`config.mk`:
```
export PLATFORM = asap7
export DESIGN_NAME = axi4lite_master_sequencer_flat
export DESIGN_NICKNAME = d
export VERILOG_FILES = /design/src/rtl/axi4lite_master_sequencer_if.sv /design/src/rtl/axi4lite_master_sequencer.sv /design/src/flat_wrapper.sv
export SDC_FILE = /design/constraint.sdc
export NUM_CORES = 1
export LEC_CHECK = 0
export BUFFER_PORTS_ARGS = -buffer_cell BUFx4_ASAP7_75t_R
export CAP_MARGIN = 0
export CORE_AREA = 1 1 14.3 14.5
export CORNER = WC
export DETAILED_ROUTE_END_ITERATION = 7
export DIE_AREA = 0 0 15.3 15.5
export PLACE_DENSITY = 0.77
export REMOVE_ABC_BUFFERS = 1
export SYNTH_ARGS = -nofsm -noshare
export SYNTH_HDL_FRONTEND = slang
export SYNTH_SLANG_ARGS = --single-unit
export TNS_END_PERCENT = 5
```
`constraint.sdc`:
```
# times in ps, capacitances in fF
create_clock -name ACLK -period 855 [get_ports ACLK]
set_clock_uncertainty 10 [all_clocks]
set_input_delay 85.5 -clock ACLK [delete_from_list [all_inputs] [get_ports ACLK]]
set_output_delay 85.5 -clock ACLK [all_outputs]
set_load 5 [all_outputs]
```
`src/rtl/axi4lite_master_sequencer_if.sv`:
```
// AXI4-Lite master-side channel bundle (AW/W/B/AR/R) with master and slave views.
interface axi4lite_master_sequencer_if #(
    parameter int ADDR_W = 32,
    parameter int DATA_W = 32
);
    logic                  AWVALID;
    logic                  AWREADY;
    logic [ADDR_W-1:0]     AWADDR;
    logic [2:0]            AWPROT;
    logic                  WVALID;
    logic                  WREADY;
    logic [DATA_W-1:0]     WDATA;
    logic [DATA_W/8-1:0]   WSTRB;
    logic                  BVALID;
    logic                  BREADY;
    logic [1:0]            BRESP;
    logic                  ARVALID;
    logic                  ARREADY;
    logic [ADDR_W-1:0]     ARADDR;
    logic [2:0]            ARPROT;
    logic                  RVALID;
    logic                  RREADY;
    logic [DATA_W-1:0]     RDATA;
    logic [1:0]            RRESP;

    modport master (
        output AWVALID, AWADDR, AWPROT, WVALID, WDATA, WSTRB, BREADY,
               ARVALID, ARADDR, ARPROT, RREADY,
        input  AWREADY, WREADY, BVALID, BRESP, ARREADY, RVALID, RDATA, RRESP
    );

    modport slave (
        input  AWVALID, AWADDR, AWPROT, WVALID, WDATA, WSTRB, BREADY,
               ARVALID, ARADDR, ARPROT, RREADY,
        output AWREADY, WREADY, BVALID, BRESP, ARREADY, RVALID, RDATA, RRESP
    );
endinterface

```
`src/rtl/axi4lite_master_sequencer.sv`:
```
// One-outstanding AXI4-Lite master: a command/response client port sequenced onto AW/W/B or AR/R.
// Every output is a flop; the comb process only computes next values.
module axi4lite_master_sequencer #(
    parameter int          ADDR_W = 32,
    parameter int          DATA_W = 32,
    parameter logic [2:0]  PROT   = 3'b000
) (
    input  logic                 ACLK,
    input  logic                 ARESETn,
    input  logic                 cmd_valid,
    output logic                 cmd_ready,
    input  logic                 cmd_write,
    input  logic [ADDR_W-1:0]    cmd_addr,
    input  logic [DATA_W-1:0]    cmd_wdata,
    input  logic [DATA_W/8-1:0]  cmd_wstrb,
    output logic                 rsp_valid,
    input  logic                 rsp_ready,
    output logic [DATA_W-1:0]    rsp_rdata,
    output logic [1:0]           rsp_resp,
    axi4lite_master_sequencer_if.master axi
);
    localparam int STRB_W = DATA_W / 8;

    typedef enum logic [2:0] {IDLE, WADDR_DATA, WRESP, RADDR, RDATA, RESP} state_t;

    state_t               state, state_nxt;
    logic                 awvalid, wvalid, bready, arvalid, rready;
    logic                 awvalid_nxt, wvalid_nxt, bready_nxt, arvalid_nxt, rready_nxt;
    logic                 cmd_ready_nxt, rsp_valid_nxt;
    logic [ADDR_W-1:0]    addr, addr_nxt;
    logic [DATA_W-1:0]    wdata, wdata_nxt, rdata_nxt;
    logic [STRB_W-1:0]    wstrb, wstrb_nxt;
    logic [1:0]           resp_nxt;
    logic [2:0]           prot;

    always_ff @(posedge ACLK or negedge ARESETn) begin
        if (!ARESETn) begin
            state     <= IDLE;
            cmd_ready <= 1'b0;
            rsp_valid <= 1'b0;
            rsp_rdata <= '0;
            rsp_resp  <= '0;
            awvalid   <= 1'b0;
            wvalid    <= 1'b0;
            bready    <= 1'b0;
            arvalid   <= 1'b0;
            rready    <= 1'b0;
            addr      <= '0;
            wdata     <= '0;
            wstrb     <= '0;
            prot      <= '0;
        end else begin
            state     <= state_nxt;
            cmd_ready <= cmd_ready_nxt;
            rsp_valid <= rsp_valid_nxt;
            rsp_rdata <= rdata_nxt;
            rsp_resp  <= resp_nxt;
            awvalid   <= awvalid_nxt;
            wvalid    <= wvalid_nxt;
            bready    <= bready_nxt;
            arvalid   <= arvalid_nxt;
            rready    <= rready_nxt;
            addr      <= addr_nxt;
            wdata     <= wdata_nxt;
            wstrb     <= wstrb_nxt;
            prot      <= PROT;
        end
    end

    always_comb begin
        state_nxt     = state;
        cmd_ready_nxt = cmd_ready;
        rsp_valid_nxt = rsp_valid;
        rdata_nxt     = rsp_rdata;
        resp_nxt      = rsp_resp;
        awvalid_nxt   = awvalid;
        wvalid_nxt    = wvalid;
        bready_nxt    = bready;
        arvalid_nxt   = arvalid;
        rready_nxt    = rready;
        addr_nxt      = addr;
        wdata_nxt     = wdata;
        wstrb_nxt     = wstrb;
        case (state)
            IDLE: begin
                cmd_ready_nxt = 1'b1;
                if (cmd_valid && cmd_ready) begin
                    cmd_ready_nxt = 1'b0;
                    addr_nxt      = cmd_addr;
                    wdata_nxt     = cmd_wdata;
                    wstrb_nxt     = cmd_wstrb;
                    if (cmd_write) begin
                        awvalid_nxt = 1'b1;
                        wvalid_nxt  = 1'b1;
                        state_nxt   = WADDR_DATA;
                    end else begin
                        arvalid_nxt = 1'b1;
                        state_nxt   = RADDR;
                    end
                end
            end
            WADDR_DATA: begin
                // AW and W retire independently; leave once neither is still pending.
                if (awvalid && axi.AWREADY) awvalid_nxt = 1'b0;
                if (wvalid && axi.WREADY)   wvalid_nxt  = 1'b0;
                if ((!awvalid || axi.AWREADY) && (!wvalid || axi.WREADY)) begin
                    bready_nxt = 1'b1;
                    state_nxt  = WRESP;
                end
            end
            WRESP: begin
                if (axi.BVALID) begin
                    resp_nxt      = axi.BRESP;
                    rdata_nxt     = '0;
                    bready_nxt    = 1'b0;
                    rsp_valid_nxt = 1'b1;
                    state_nxt     = RESP;
                end
            end
            RADDR: begin
                if (axi.ARREADY) begin
                    arvalid_nxt = 1'b0;
                    rready_nxt  = 1'b1;
                    state_nxt   = RDATA;
                end
            end
            RDATA: begin
                if (axi.RVALID) begin
                    rdata_nxt     = axi.RDATA;
                    resp_nxt      = axi.RRESP;
                    rready_nxt    = 1'b0;
                    rsp_valid_nxt = 1'b1;
                    state_nxt     = RESP;
                end
            end
            RESP: begin
                if (rsp_ready) begin
                    rsp_valid_nxt = 1'b0;
                    cmd_ready_nxt = 1'b1;
                    state_nxt     = IDLE;
                end
            end
            default: state_nxt = IDLE;
        endcase
    end

    assign axi.AWVALID = awvalid;
    assign axi.AWADDR  = addr;
    assign axi.AWPROT  = prot;
    assign axi.WVALID  = wvalid;
    assign axi.WDATA   = wdata;
    assign axi.WSTRB   = wstrb;
    assign axi.BREADY  = bready;
    assign axi.ARVALID = arvalid;
    assign axi.ARADDR  = addr;
    assign axi.ARPROT  = prot;
    assign axi.RREADY  = rready;
endmodule

```
`src/flat_wrapper.sv`:
```
// flat-port wrapper written by rule: the top's interface ports become plain ports
module axi4lite_master_sequencer_flat 
#(
    parameter int          ADDR_W = 32,
    parameter int          DATA_W = 32,
    parameter logic [2:0]  PROT   = 3'b000
)
  (ACLK, ARESETn, cmd_valid, cmd_ready, cmd_write, cmd_addr, cmd_wdata, cmd_wstrb, rsp_valid, rsp_ready, rsp_rdata, rsp_resp, axi_AWVALID, axi_AWADDR, axi_AWPROT, axi_WVALID, axi_WDATA, axi_WSTRB, axi_BREADY, axi_ARVALID, axi_ARADDR, axi_ARPROT, axi_RREADY, axi_AWREADY, axi_WREADY, axi_BVALID, axi_BRESP, axi_ARREADY, axi_RVALID, axi_RDATA, axi_RRESP);
  axi4lite_master_sequencer_if #(.ADDR_W(ADDR_W), .DATA_W(DATA_W)) axi_i ();
  input  logic ACLK;
  input  logic ARESETn;
  input  logic cmd_valid;
  output logic cmd_ready;
  input  logic cmd_write;
  input  logic [ADDR_W-1:0] cmd_addr;
  input  logic [DATA_W-1:0] cmd_wdata;
  input  logic [DATA_W/8-1:0] cmd_wstrb;
  output logic rsp_valid;
  input  logic rsp_ready;
  output logic [DATA_W-1:0] rsp_rdata;
  output logic [1:0] rsp_resp;
  output wire logic [$bits(axi_i.AWVALID)-1:0] axi_AWVALID;
  output wire logic [$bits(axi_i.AWADDR)-1:0] axi_AWADDR;
  output wire logic [$bits(axi_i.AWPROT)-1:0] axi_AWPROT;
  output wire logic [$bits(axi_i.WVALID)-1:0] axi_WVALID;
  output wire logic [$bits(axi_i.WDATA)-1:0] axi_WDATA;
  output wire logic [$bits(axi_i.WSTRB)-1:0] axi_WSTRB;
  output wire logic [$bits(axi_i.BREADY)-1:0] axi_BREADY;
  output wire logic [$bits(axi_i.ARVALID)-1:0] axi_ARVALID;
  output wire logic [$bits(axi_i.ARADDR)-1:0] axi_ARADDR;
  output wire logic [$bits(axi_i.ARPROT)-1:0] axi_ARPROT;
  output wire logic [$bits(axi_i.RREADY)-1:0] axi_RREADY;
  input wire logic [$bits(axi_i.AWREADY)-1:0] axi_AWREADY;
  input wire logic [$bits(axi_i.WREADY)-1:0] axi_WREADY;
  input wire logic [$bits(axi_i.BVALID)-1:0] axi_BVALID;
  input wire logic [$bits(axi_i.BRESP)-1:0] axi_BRESP;
  input wire logic [$bits(axi_i.ARREADY)-1:0] axi_ARREADY;
  input wire logic [$bits(axi_i.RVALID)-1:0] axi_RVALID;
  input wire logic [$bits(axi_i.RDATA)-1:0] axi_RDATA;
  input wire logic [$bits(axi_i.RRESP)-1:0] axi_RRESP;
  assign axi_AWVALID = axi_i.AWVALID;
  assign axi_AWADDR = axi_i.AWADDR;
  assign axi_AWPROT = axi_i.AWPROT;
  assign axi_WVALID = axi_i.WVALID;
  assign axi_WDATA = axi_i.WDATA;
  assign axi_WSTRB = axi_i.WSTRB;
  assign axi_BREADY = axi_i.BREADY;
  assign axi_ARVALID = axi_i.ARVALID;
  assign axi_ARADDR = axi_i.ARADDR;
  assign axi_ARPROT = axi_i.ARPROT;
  assign axi_RREADY = axi_i.RREADY;
  assign axi_i.AWREADY = axi_AWREADY;
  assign axi_i.WREADY = axi_WREADY;
  assign axi_i.BVALID = axi_BVALID;
  assign axi_i.BRESP = axi_BRESP;
  assign axi_i.ARREADY = axi_ARREADY;
  assign axi_i.RVALID = axi_RVALID;
  assign axi_i.RDATA = axi_RDATA;
  assign axi_i.RRESP = axi_RRESP;
  axi4lite_master_sequencer #(.ADDR_W(ADDR_W), .DATA_W(DATA_W), .PROT(PROT)) u_core (.ACLK(ACLK), .ARESETn(ARESETn), .cmd_valid(cmd_valid), .cmd_ready(cmd_ready), .cmd_write(cmd_write), .cmd_addr(cmd_addr), .cmd_wdata(cmd_wdata), .cmd_wstrb(cmd_wstrb), .rsp_valid(rsp_valid), .rsp_ready(rsp_ready), .rsp_rdata(rsp_rdata), .rsp_resp(rsp_resp), .axi(axi_i));
endmodule
```
==> metrics.yaml, run 1 <==
cts_buffer_depth: 2
layout.area.seq_um2: 42.5
n_fill_cell: 925
drc: 0
pin_count: 261
rsz0062_at_grt: "false"
ys_ff_latch: 112
layout.nets: 957
grt_max_degree: 62
start_util_pct: 44.3
crit_type: "reg2reg"
yosysSeqAreaShare_pct: 54.7
core_area_um2: 175
p_leak_nw: 1220
drt_iter0_drc: 181
routed_wl_um: 1770
syn_area_um2: 77.6
swShare_pct: 42.5
endpoint_kind: "flop"
final_hold_viol_count: 0
io_buffer_count: 254
area_delta_synth_final_pct: 36.4
cts.clk_slew.worst_paths_ps: 46
wl_per_cell_um: 1.87
path_max_fanout: 38
yosys_most_used_dff: "DFFASRHQNx1"
cp_slowest_stage_delay_ps: 164
antenna_cells: 0
clock_latency_ps: 97
period_share_pct: 65.7
power_density_nw_per_um2: 6600
run_status: "finished clean"
worstPathCellList: "AND3x1, AND3x2, BUFx6f, OR2x2, OA21x2"
synthArstFlopShare_pct: 100
worst_pin_slew_ps: 269
die_w_um: 15.3
wl_m2_um: 596
vias: 5720
crit_required_ps: 914
numCtsBuffers: 9
min_from: "axi_WREADY"
dp_cells: 927
stdcell_count: 945
finalSetupTns_ps: 0
avgViaCountPerCell: 6.05
drv_slew: 0
grt_util_all_layers_pct: 9.15
r2r_slack_ps: 293
routed.top_layer: "M5"
postRouteAntennaNets: 0
setup_viol: 0
synth_cells: 550
p_int_w: 0.000400
synth_warnings: 1
slew_headroom_pct: 15.9
seqPwrFrac_pct: 30.5
holdPathEnd: "u_core.axi.WVALID"
routed-wl-m4_um: 362
drtPass1Iterations: 4
p_clk_share_pct: 8.9
whs_path_depth: 3
worst_setup_path_start_kind: "flop"
cts_htree_levels: 3
fin_crit_ps: 562
arrival_ps: 621
dp_hpwl_um: 1370
first_global_vias: 5405
place.gp.congestion: 0.583
wl_m3_um: 720
fmax_ghz: 1.78
slowest_stage: "DFFASRHQNx1"
cts_tree: "built"
r2r-start: "u_core.state[1]"
vdd_ir_drop_max_mv: 1.49
cts-root-buf: "BUFx4"
yosysUniqueCellTypes: 34
hold_class: "in2reg"
p_sw_w: 0.000297
cts_setup_buffers: 0
multiInputGateArea_um2: 21.9
cts_sinks: 112
reg2reg_depth: 5
maxCapViolations: 0
die_h_um: 15.5
dieArea_um2: 237
rows: 49
pwr-share-comb_pct: 60.6
drive_above_1_share_pct: 46.3
overflow: 0
synth_area_per_cell_um2: 0.141
grt_pass1_wl_um: 2790
r2r_end: "u_core.axi.ARADDR[16]"
post-route-util_pct: 60.4
## metal layers
layer  global-route usage [%]  vias up
M7                          0        -
M6                          0        0
M5                       3.28        0
M4                       6.72       97
M3                       15.3      503
M2                       20.7     3000
M1                          -     2120
## synth_stat cells (2+ instances only)
cell         number  area, µm²
AND2x2           75       6.56
INVx1           114       4.99
OR3x1             6      0.525
BUFx6f            4      0.583
AOI21x1           3      0.350
BUFx4f            3      0.350
AO21x1           52       4.55
AND4x2            3      0.350
OR4x2             2      0.233
AO21x2           20       2.04
BUFx3            26       2.27
DFFASRHQNx1     112       42.5
NOR2x1            3      0.262
OA21x2            7      0.714
AO32x1           32       3.73
NAND2x1           6      0.525
BUFx2            62       4.52
AND3x1            3      0.262
AOI22x1           2      0.292
## worst max-delay path by stage
stage                         start                    end  slack [ps]  cells past startpoint
floorplan           u_core.state[1]  u_core.axi.ARADDR[16]         238                      3
finish              u_core.state[1]  u_core.axi.ARADDR[16]         293                      5
detailed placement  u_core.state[1]  u_core.axi.ARADDR[16]         301                      5
global placement    u_core.state[1]  u_core.axi.ARADDR[16]         303                      5
global route        u_core.state[1]  u_core.axi.ARADDR[16]         268                      5
CTS                 u_core.state[1]  u_core.axi.ARADDR[16]         293                      5
## metrics by stage
step | cell area, µm² | setup WS, ps | total power, W | hold WS (ps)
after floorplan | 74.6 | 238 | 0.000487 | 47.3
after global placement | 104 | 303 | 0.000638 | 74.9
after detailed placement | 104 | 301 | 0.000641 | 75.0
after CTS | 106 | 293 | 0.000703 | 2.01
after global routing | 106 | 268 | 0.000723 | 6.45
final | 106 | 293 | 0.000698 | 14.0
## power groups by stage
stage / logic [W] / clock network (W) / registers (W)
6_report: 0.000423 / 0.0000624 / 0.000213
5_1_grt: 0.000440 / 0.0000668 / 0.000216
3_3_place_gp: 0.000423 / 0 / 0.000216
3_5_place_dp: 0.000425 / 0 / 0.000217
4_1_cts: 0.000426 / 0.0000638 / 0.000213
2_1_floorplan: 0.000273 / 0 / 0.000214
## cells by family (layout without fill, tap and decap cells)
group | count (synthesis) | after routing | synth area share, %
XOR/XNOR | 1 | 1 | 0.207
flip-flops | 112 | 112 | 54.7
other | 2 | 118 | 0.113
AND/OR/NAND/NOR | 103 | 103 | 12.1
buffers and inverters | 212 | 393 | 17.0
AO/OA/AOI/OAI | 120 | 120 | 15.8
## registers in the layout (all words and copies together), names as in the netlist
name,count
u_core.axi.WSTRB,4
u_core.axi.WDATA,32
u_core.state,3
u_core.axi.ARVALID,1
u_core.rsp_resp,2
u_core.axi.BREADY,1
u_core.axi.WVALID,1
u_core.axi.ARADDR,32
u_core.axi.RREADY,1
u_core.rsp_rdata,32
u_core.axi.AWVALID,1
u_core.cmd_ready,1
u_core.rsp_valid,1
## cell type report
type	count	area share (%)
Clock buffer	11	1.25
Clock inverter	4	0.303
Inverter	116	4.88
Multi-Input combinational cell	224	20.7
Sequential cell	112	40.1
Tap cell	98	2.70
Tie cell	118	4.88
Timing Repair Buffer	262	25.2
## cell usage in the layout, fill, tap and decap left out, types with 6 or more instances in the layout
master       count
AO32x1          32
AND2x2          75
OR3x1            6
AO21x1          52
BUFx4          263
OA21x2           7
DFFASRHQNx1    112
AO21x2          20
TIELOx1          6
INVx1          114
NAND2x1          6
BUFx2            6
TIEHIx1        112
## worst max-delay path: cells and delay by family, from the launching register on
kind	cells	cell delay [ps]
buf+inv	1	75
flops	1	164
compound gates	1	30
simple gates	3	240
## what timing repair did
item / in CTS / in global routing
hold endpoints to repair: 2 / 3
gates resized for setup: 0 / 0
hold buffers: 2 / 1
(Power assumes the default switching activity.)
==> run 2, diff against run 1 <==
- clock period: 855 -> 560 ps (I/O delays scaled with it)
==> run 2 against run 1 <==
Via count up 5.6%; routed wire length up 7.2%; register-to-register slack worse by 240 ps; setup slack worse by 240 ps; flip-flop and latch count unchanged; first-iteration DRC count down 23%; utilization up 3.5 points; combinational power up 56%; sequential power up 52%; total power up 54%; clock power up 50%; critical path depth down 1; critical endpoint is now u_core.rsp_rdata[14]; largest cell class unchanged; largest power group unchanged.
==> metrics.yaml, run 2 (synthesis gave the netlist of run 1 again) <==
die_w_um: 15.3
power_density_nw_per_um2: 9630
drv_slew: 0
period_share_pct: 90.0
grt_util_all_layers_pct: 9.47
cts_buffer_depth: 2
rsz0062_at_grt: "false"
crit_type: "reg2reg"
dieArea_um2: 237
cts.repair.resized: 0
dp_hpwl_um: 1400
maxCapViolations: 0
cp-startpoint: "u_core.state[2]"
r2r_slack_ps: 56
worstPathCellList: "INVx1, OR4x2, NAND3x2, AO32x1"
cts_htree_levels: 3
avgViaCountPerCell: 5.88
setup_slack_ps: 55.9
worst_setup_path_start_kind: "flop"
place.gp.congestion: 0.577
drtPass1Iterations: 4
drc: 0
run_status: "finished clean"
endpoint_kind: "flop"
cp_num_cells: 4
critPathCapture: "u_core.rsp_rdata[14]"
start_util_pct: 44.3
setup_viol: 0
cts.clk_slew.worst_paths_ps: 46
vias: 6041
routed_wl_um: 1890
numCtsBuffers: 9
postRouteAntennaNets: 0
area_delta_synth_final_pct: 44.3
drive_above_1_share_pct: 51.0
pin_count: 261
clock_latency_ps: 97
preCtsSetupSlack_ps: 73.4
post-route-util_pct: 63.9
die_h_um: 15.5
final_hold_viol_count: 0
slowest_stage: "DFFASRHQNx1"
cp_slowest_stage_delay_ps: 154
path_max_fanout: 37
r2r-start: "u_core.state[2]"
arrival_ps: 561
crit_required_ps: 617
reg2reg_depth: 4
drt_iter0_drc: 140
worst_pin_slew_ps: 207
core_area_um2: 175
grt_max_degree: 59
slew_headroom_pct: 35.4
io_buffer_count: 254
fmax_ghz: 1.98
grt_pass1_wl_um: 2860
first_global_vias: 5644
power_w: 0.00108
antenna_cells: 0
overflow: 0
critical-path-top-delay-family: "simple AND/OR/NAND/NOR gates"
cts_tree: "built"
fin_crit_ps: 504
rows: 49
final_common_cell: "BUFx4"
hold_class: "in2reg"
r2r_end: "u_core.rsp_rdata[14]"
cp_num_buf_inv: 1
final_cell_mix: "BUFx4 (263), INVx1 (114), DFFASRHQNx1 (112), TIEHIx1 (112), BUFx2 (84)"
layout.nets: 1038
p_leak_nw: 1310
wl_per_cell_um: 1.84
cts-root-buf: "BUFx4"
cts_sinks: 112
vdd_ir_drop_max_mv: 2.56
run 2: area by class of cell:
| type | instances | area, µm² |
|---|---|---|
| fillers | 849 | 63.2 |
| flip-flops and latches | 112 | 42.5 |
| repair buffers | 343 | 32.7 |
| multi-input cells | 224 | 21.9 |
| inverters | 116 | 5.16 |
| tie cells | 118 | 5.16 |
| well taps | 98 | 2.86 |
| clock buffers | 10 | 1.12 |
| clock inverters | 6 | 0.510 |
run 2: where the power goes:
part / switching [W] / internal, W / total [W]
logic: 0.000367 / 0.000292 / 0.000660
clock network: 0.0000603 / 0.0000331 / 0.0000935
registers: 0.0000330 / 0.000291 / 0.000324
run 2: per-stage QoR:
step                hold WS [ps]  instances  TNS, ps  instance area, µm²
detailed placement          72.9        934        0                 105
CTS                        0.700        989        0                 109
finish                      7.52       1027        0                 112
global route              0.0297       1027        0                 112
floorplan                   17.8        570    -3200                74.6
global placement            73.2        934        0                 105
run 2: what timing repair did:
action | 4_1_cts | 5_1_grt
endpoints found under the hold margin | 89 | 41
hold buffers | 39 | 38
setup buffers | 0 | 0
endpoints found under the setup margin | 0 | 0
run 2: routing by layer:
| metal | part of all wire (%) | track usage (%) | wire (µm) | up-vias |
|---|---|---|---|---|
| M1 | - | - | - | 2283 |
| M2 | 33 | 20.7 | 619 | 3143 |
| M3 | 43 | 16.4 | 812 | 517 |
| M4 | 20 | 7.42 | 382 | 98 |
| M5 | 4.3 | 2.96 | 81 | 0 |
| M6 | 0 | 0 | 0 | 0 |
| M7 | 0 | 0 | 0 | - |
run 2: worst min path at each step:
stage               slack (ps)                    end  cells past startpoint    startpoint
finish                       8    u_core.axi.WDATA[3]                      3  cmd_wdata[3]
global route              0.03    u_core.axi.WSTRB[0]                      3  cmd_wstrb[0]
CTS                        0.7  u_core.axi.ARADDR[10]                      3  cmd_addr[10]
detailed placement          73     u_core.axi.AWVALID                      2   axi_AWREADY
global placement            73     u_core.axi.AWVALID                      2   axi_AWREADY
floorplan                   18   u_core.axi.ARADDR[0]                      0       ARESETn
run 2: worst reg2reg max path, stage delays in order (launching register included):
cell	delay, ps
DFFASRHQNx1	154
INVx1	39
OR4x2	83
NAND3x2	100
AO32x1	89
==> run 3, diff against run 2 <==
--- a/config.mk
+++ b/config.mk
@@ -11,2 +11,3 @@
 export CORNER = WC
+export CTS_BUF_LIST = BUFx8_ASAP7_75t_R BUFx16f_ASAP7_75t_R
 export DETAILED_ROUTE_END_ITERATION = 7
==> constraint.sdc (replaced) <==
# times in ps, capacitances in fF
create_clock -name ACLK -period 560 [get_ports ACLK]
set_clock_uncertainty 10 [all_clocks]
set_input_delay 84 -clock ACLK [delete_from_list [all_inputs] [get_ports ACLK]]
set_output_delay 84 -clock ACLK [all_outputs]
set_load 5 [all_outputs]
==> run 3 against run 2 <==
Utilization decreased by 2.7 points; flip-flop and latch count unchanged; largest cell class unchanged; final area decreased by 4.2%; critical path depth increased by 1; sequential power about the same; routed wire length decreased by 5.9%; sequential share of layout area increased by 1.6 points; global-route usage decreased by 0.26 points.
==> metrics.yaml, run 3 (synthesis gave the netlist of run 1 again) <==
final_cell_mix: "BUFx4 (254), INVx1 (114), DFFASRHQNx1 (112), TIEHIx1 (112), AND2x2 (75)"
postRouteAntennaNets: 0
overflow: 0
r2r_slack_ps: 73
die_h_um: 15.5
maxCapViolations: 0
endpoint_kind: "flop"
core_area_um2: 175
start_util_pct: 44.3
cts.clk_slew.worst_paths_ps: 30
die_w_um: 15.3
crit_required_ps: 601
drc: 0
setup_viol: 0
cts_tree: "built"
period_share_pct: 86.9
place.gp.congestion: 0.590
p_leak_nw: 1250
drtPass1Iterations: 3
vdd_ir_drop_max_mv: 2.57
io_buffer_count: 254
arrival_ps: 527
fmax_ghz: 2.06
area_delta_synth_final_pct: 38.3
grt_pass1_wl_um: 2770
rows: 49
dieArea_um2: 237
cts_buffer_depth: 2
drive_above_1_share_pct: 46.7
rsz0062_at_grt: "false"
cts.repair.resized: 0
postCtsHoldBufs: 0
cts_htree_levels: 3
worst_setup_path_start_kind: "flop"
numCtsBuffers: 9
power_density_nw_per_um2: 10200
place_area_um2: 105
first_global_vias: 5431
layout.nets: 962
crit_type: "reg2reg"
antenna_cells: 0
wl_per_cell_um: 1.87
pin_count: 261
drv_slew: 0
avgViaCountPerCell: 6.01
grt_util_all_layers_pct: 9.21
cts_sinks: 112
whs_path_depth: 2
dp_hpwl_um: 1420
fin_area_um2: 107
grt_max_degree: 66
hold_class: "in2reg"
run_status: "finished clean"
final_common_cell: "BUFx4"
fin_crit_ps: 487
slew_headroom_pct: 23.9
drt_iter0_drc: 182
final_hold_viol_count: 0
path_max_fanout: 16
worst_pin_slew_ps: 244
cts-root-buf: "BUFx8"
cts_setup_buffers: 0
routed_wl_um: 1780
reg2reg_depth: 5
timing.hold.ws_ps: 12.3
clock_latency_ps: 80
vias: 5717
[run 3: area by class of cell]
| cell class | instances | area (µm²) |
|---|---|---|
| clock inverters | 7 | 0.875 |
| fillers | 881 | 67.8 |
| clock buffers | 9 | 1.57 |
| inverters | 116 | 5.16 |
| repair buffers | 267 | 27.3 |
| flip-flops and latches | 112 | 42.5 |
| well taps | 98 | 2.86 |
| tie cells | 118 | 5.16 |
| multi-input cells | 224 | 21.9 |
[run 3: path summary, 6_finish.rpt]
path	start	end
max	u_core.state[2]	u_core.axi.ARADDR[29]
max in group asynchronous	ARESETn	u_core.rsp_rdata[5]
max reg2reg	u_core.state[2]	u_core.axi.ARADDR[29]
min	axi_WREADY	u_core.axi.WVALID
min reg2reg	u_core.rsp_valid	u_core.rsp_valid
min in group asynchronous	ARESETn	u_core.rsp_rdata[20]
[run 3: layer usage]
| metal | part of all wire (%) | track usage [%] | vias to the layer above | routed length [µm] |
|---|---|---|---|---|
| M6 | 0 | 0 | 0 | 0 |
| M3 | 40 | 15.2 | 480 | 717 |
| M4 | 20 | 7.03 | 113 | 360 |
| M7 | 0 | 0 | - | 0 |
| M2 | 34 | 20.4 | 2993 | 607 |
| M5 | 5.5 | 3.88 | 0 | 98 |
| M1 | - | - | 2131 | - |
[run 3: stage by stage]
stage	power [W]	utilization, %	setup TNS, ps	setup slack [ps]	instances
floorplan	0.000743	-	-3200	-56.9	570
global placement	0.000983	59.9	0	78.6	935
detailed placement	0.000987	59.9	0	75.5	935
CTS	0.00110	61.3	0	70.1	951
global route	0.00113	61.3	0	53.4	951
finish	0.00109	61.3	0	73.5	951
[run 3: power by group]
group	total (W)	leakage, nW	switching (W)	internal (W)
Sequential	0.000326	246	0.0000335	0.000292
Clock	0.000114	40.8	0.0000655	0.0000488
Combinational	0.000654	961	0.000363	0.000290
[run 3: worst max-delay path: stages, from the launching register on]
cell and delay [ps]:
DFFASRHQNx1 150, AND3x1 82, AND3x2 81, BUFx3 65
AND2x2 40, AO21x1 23
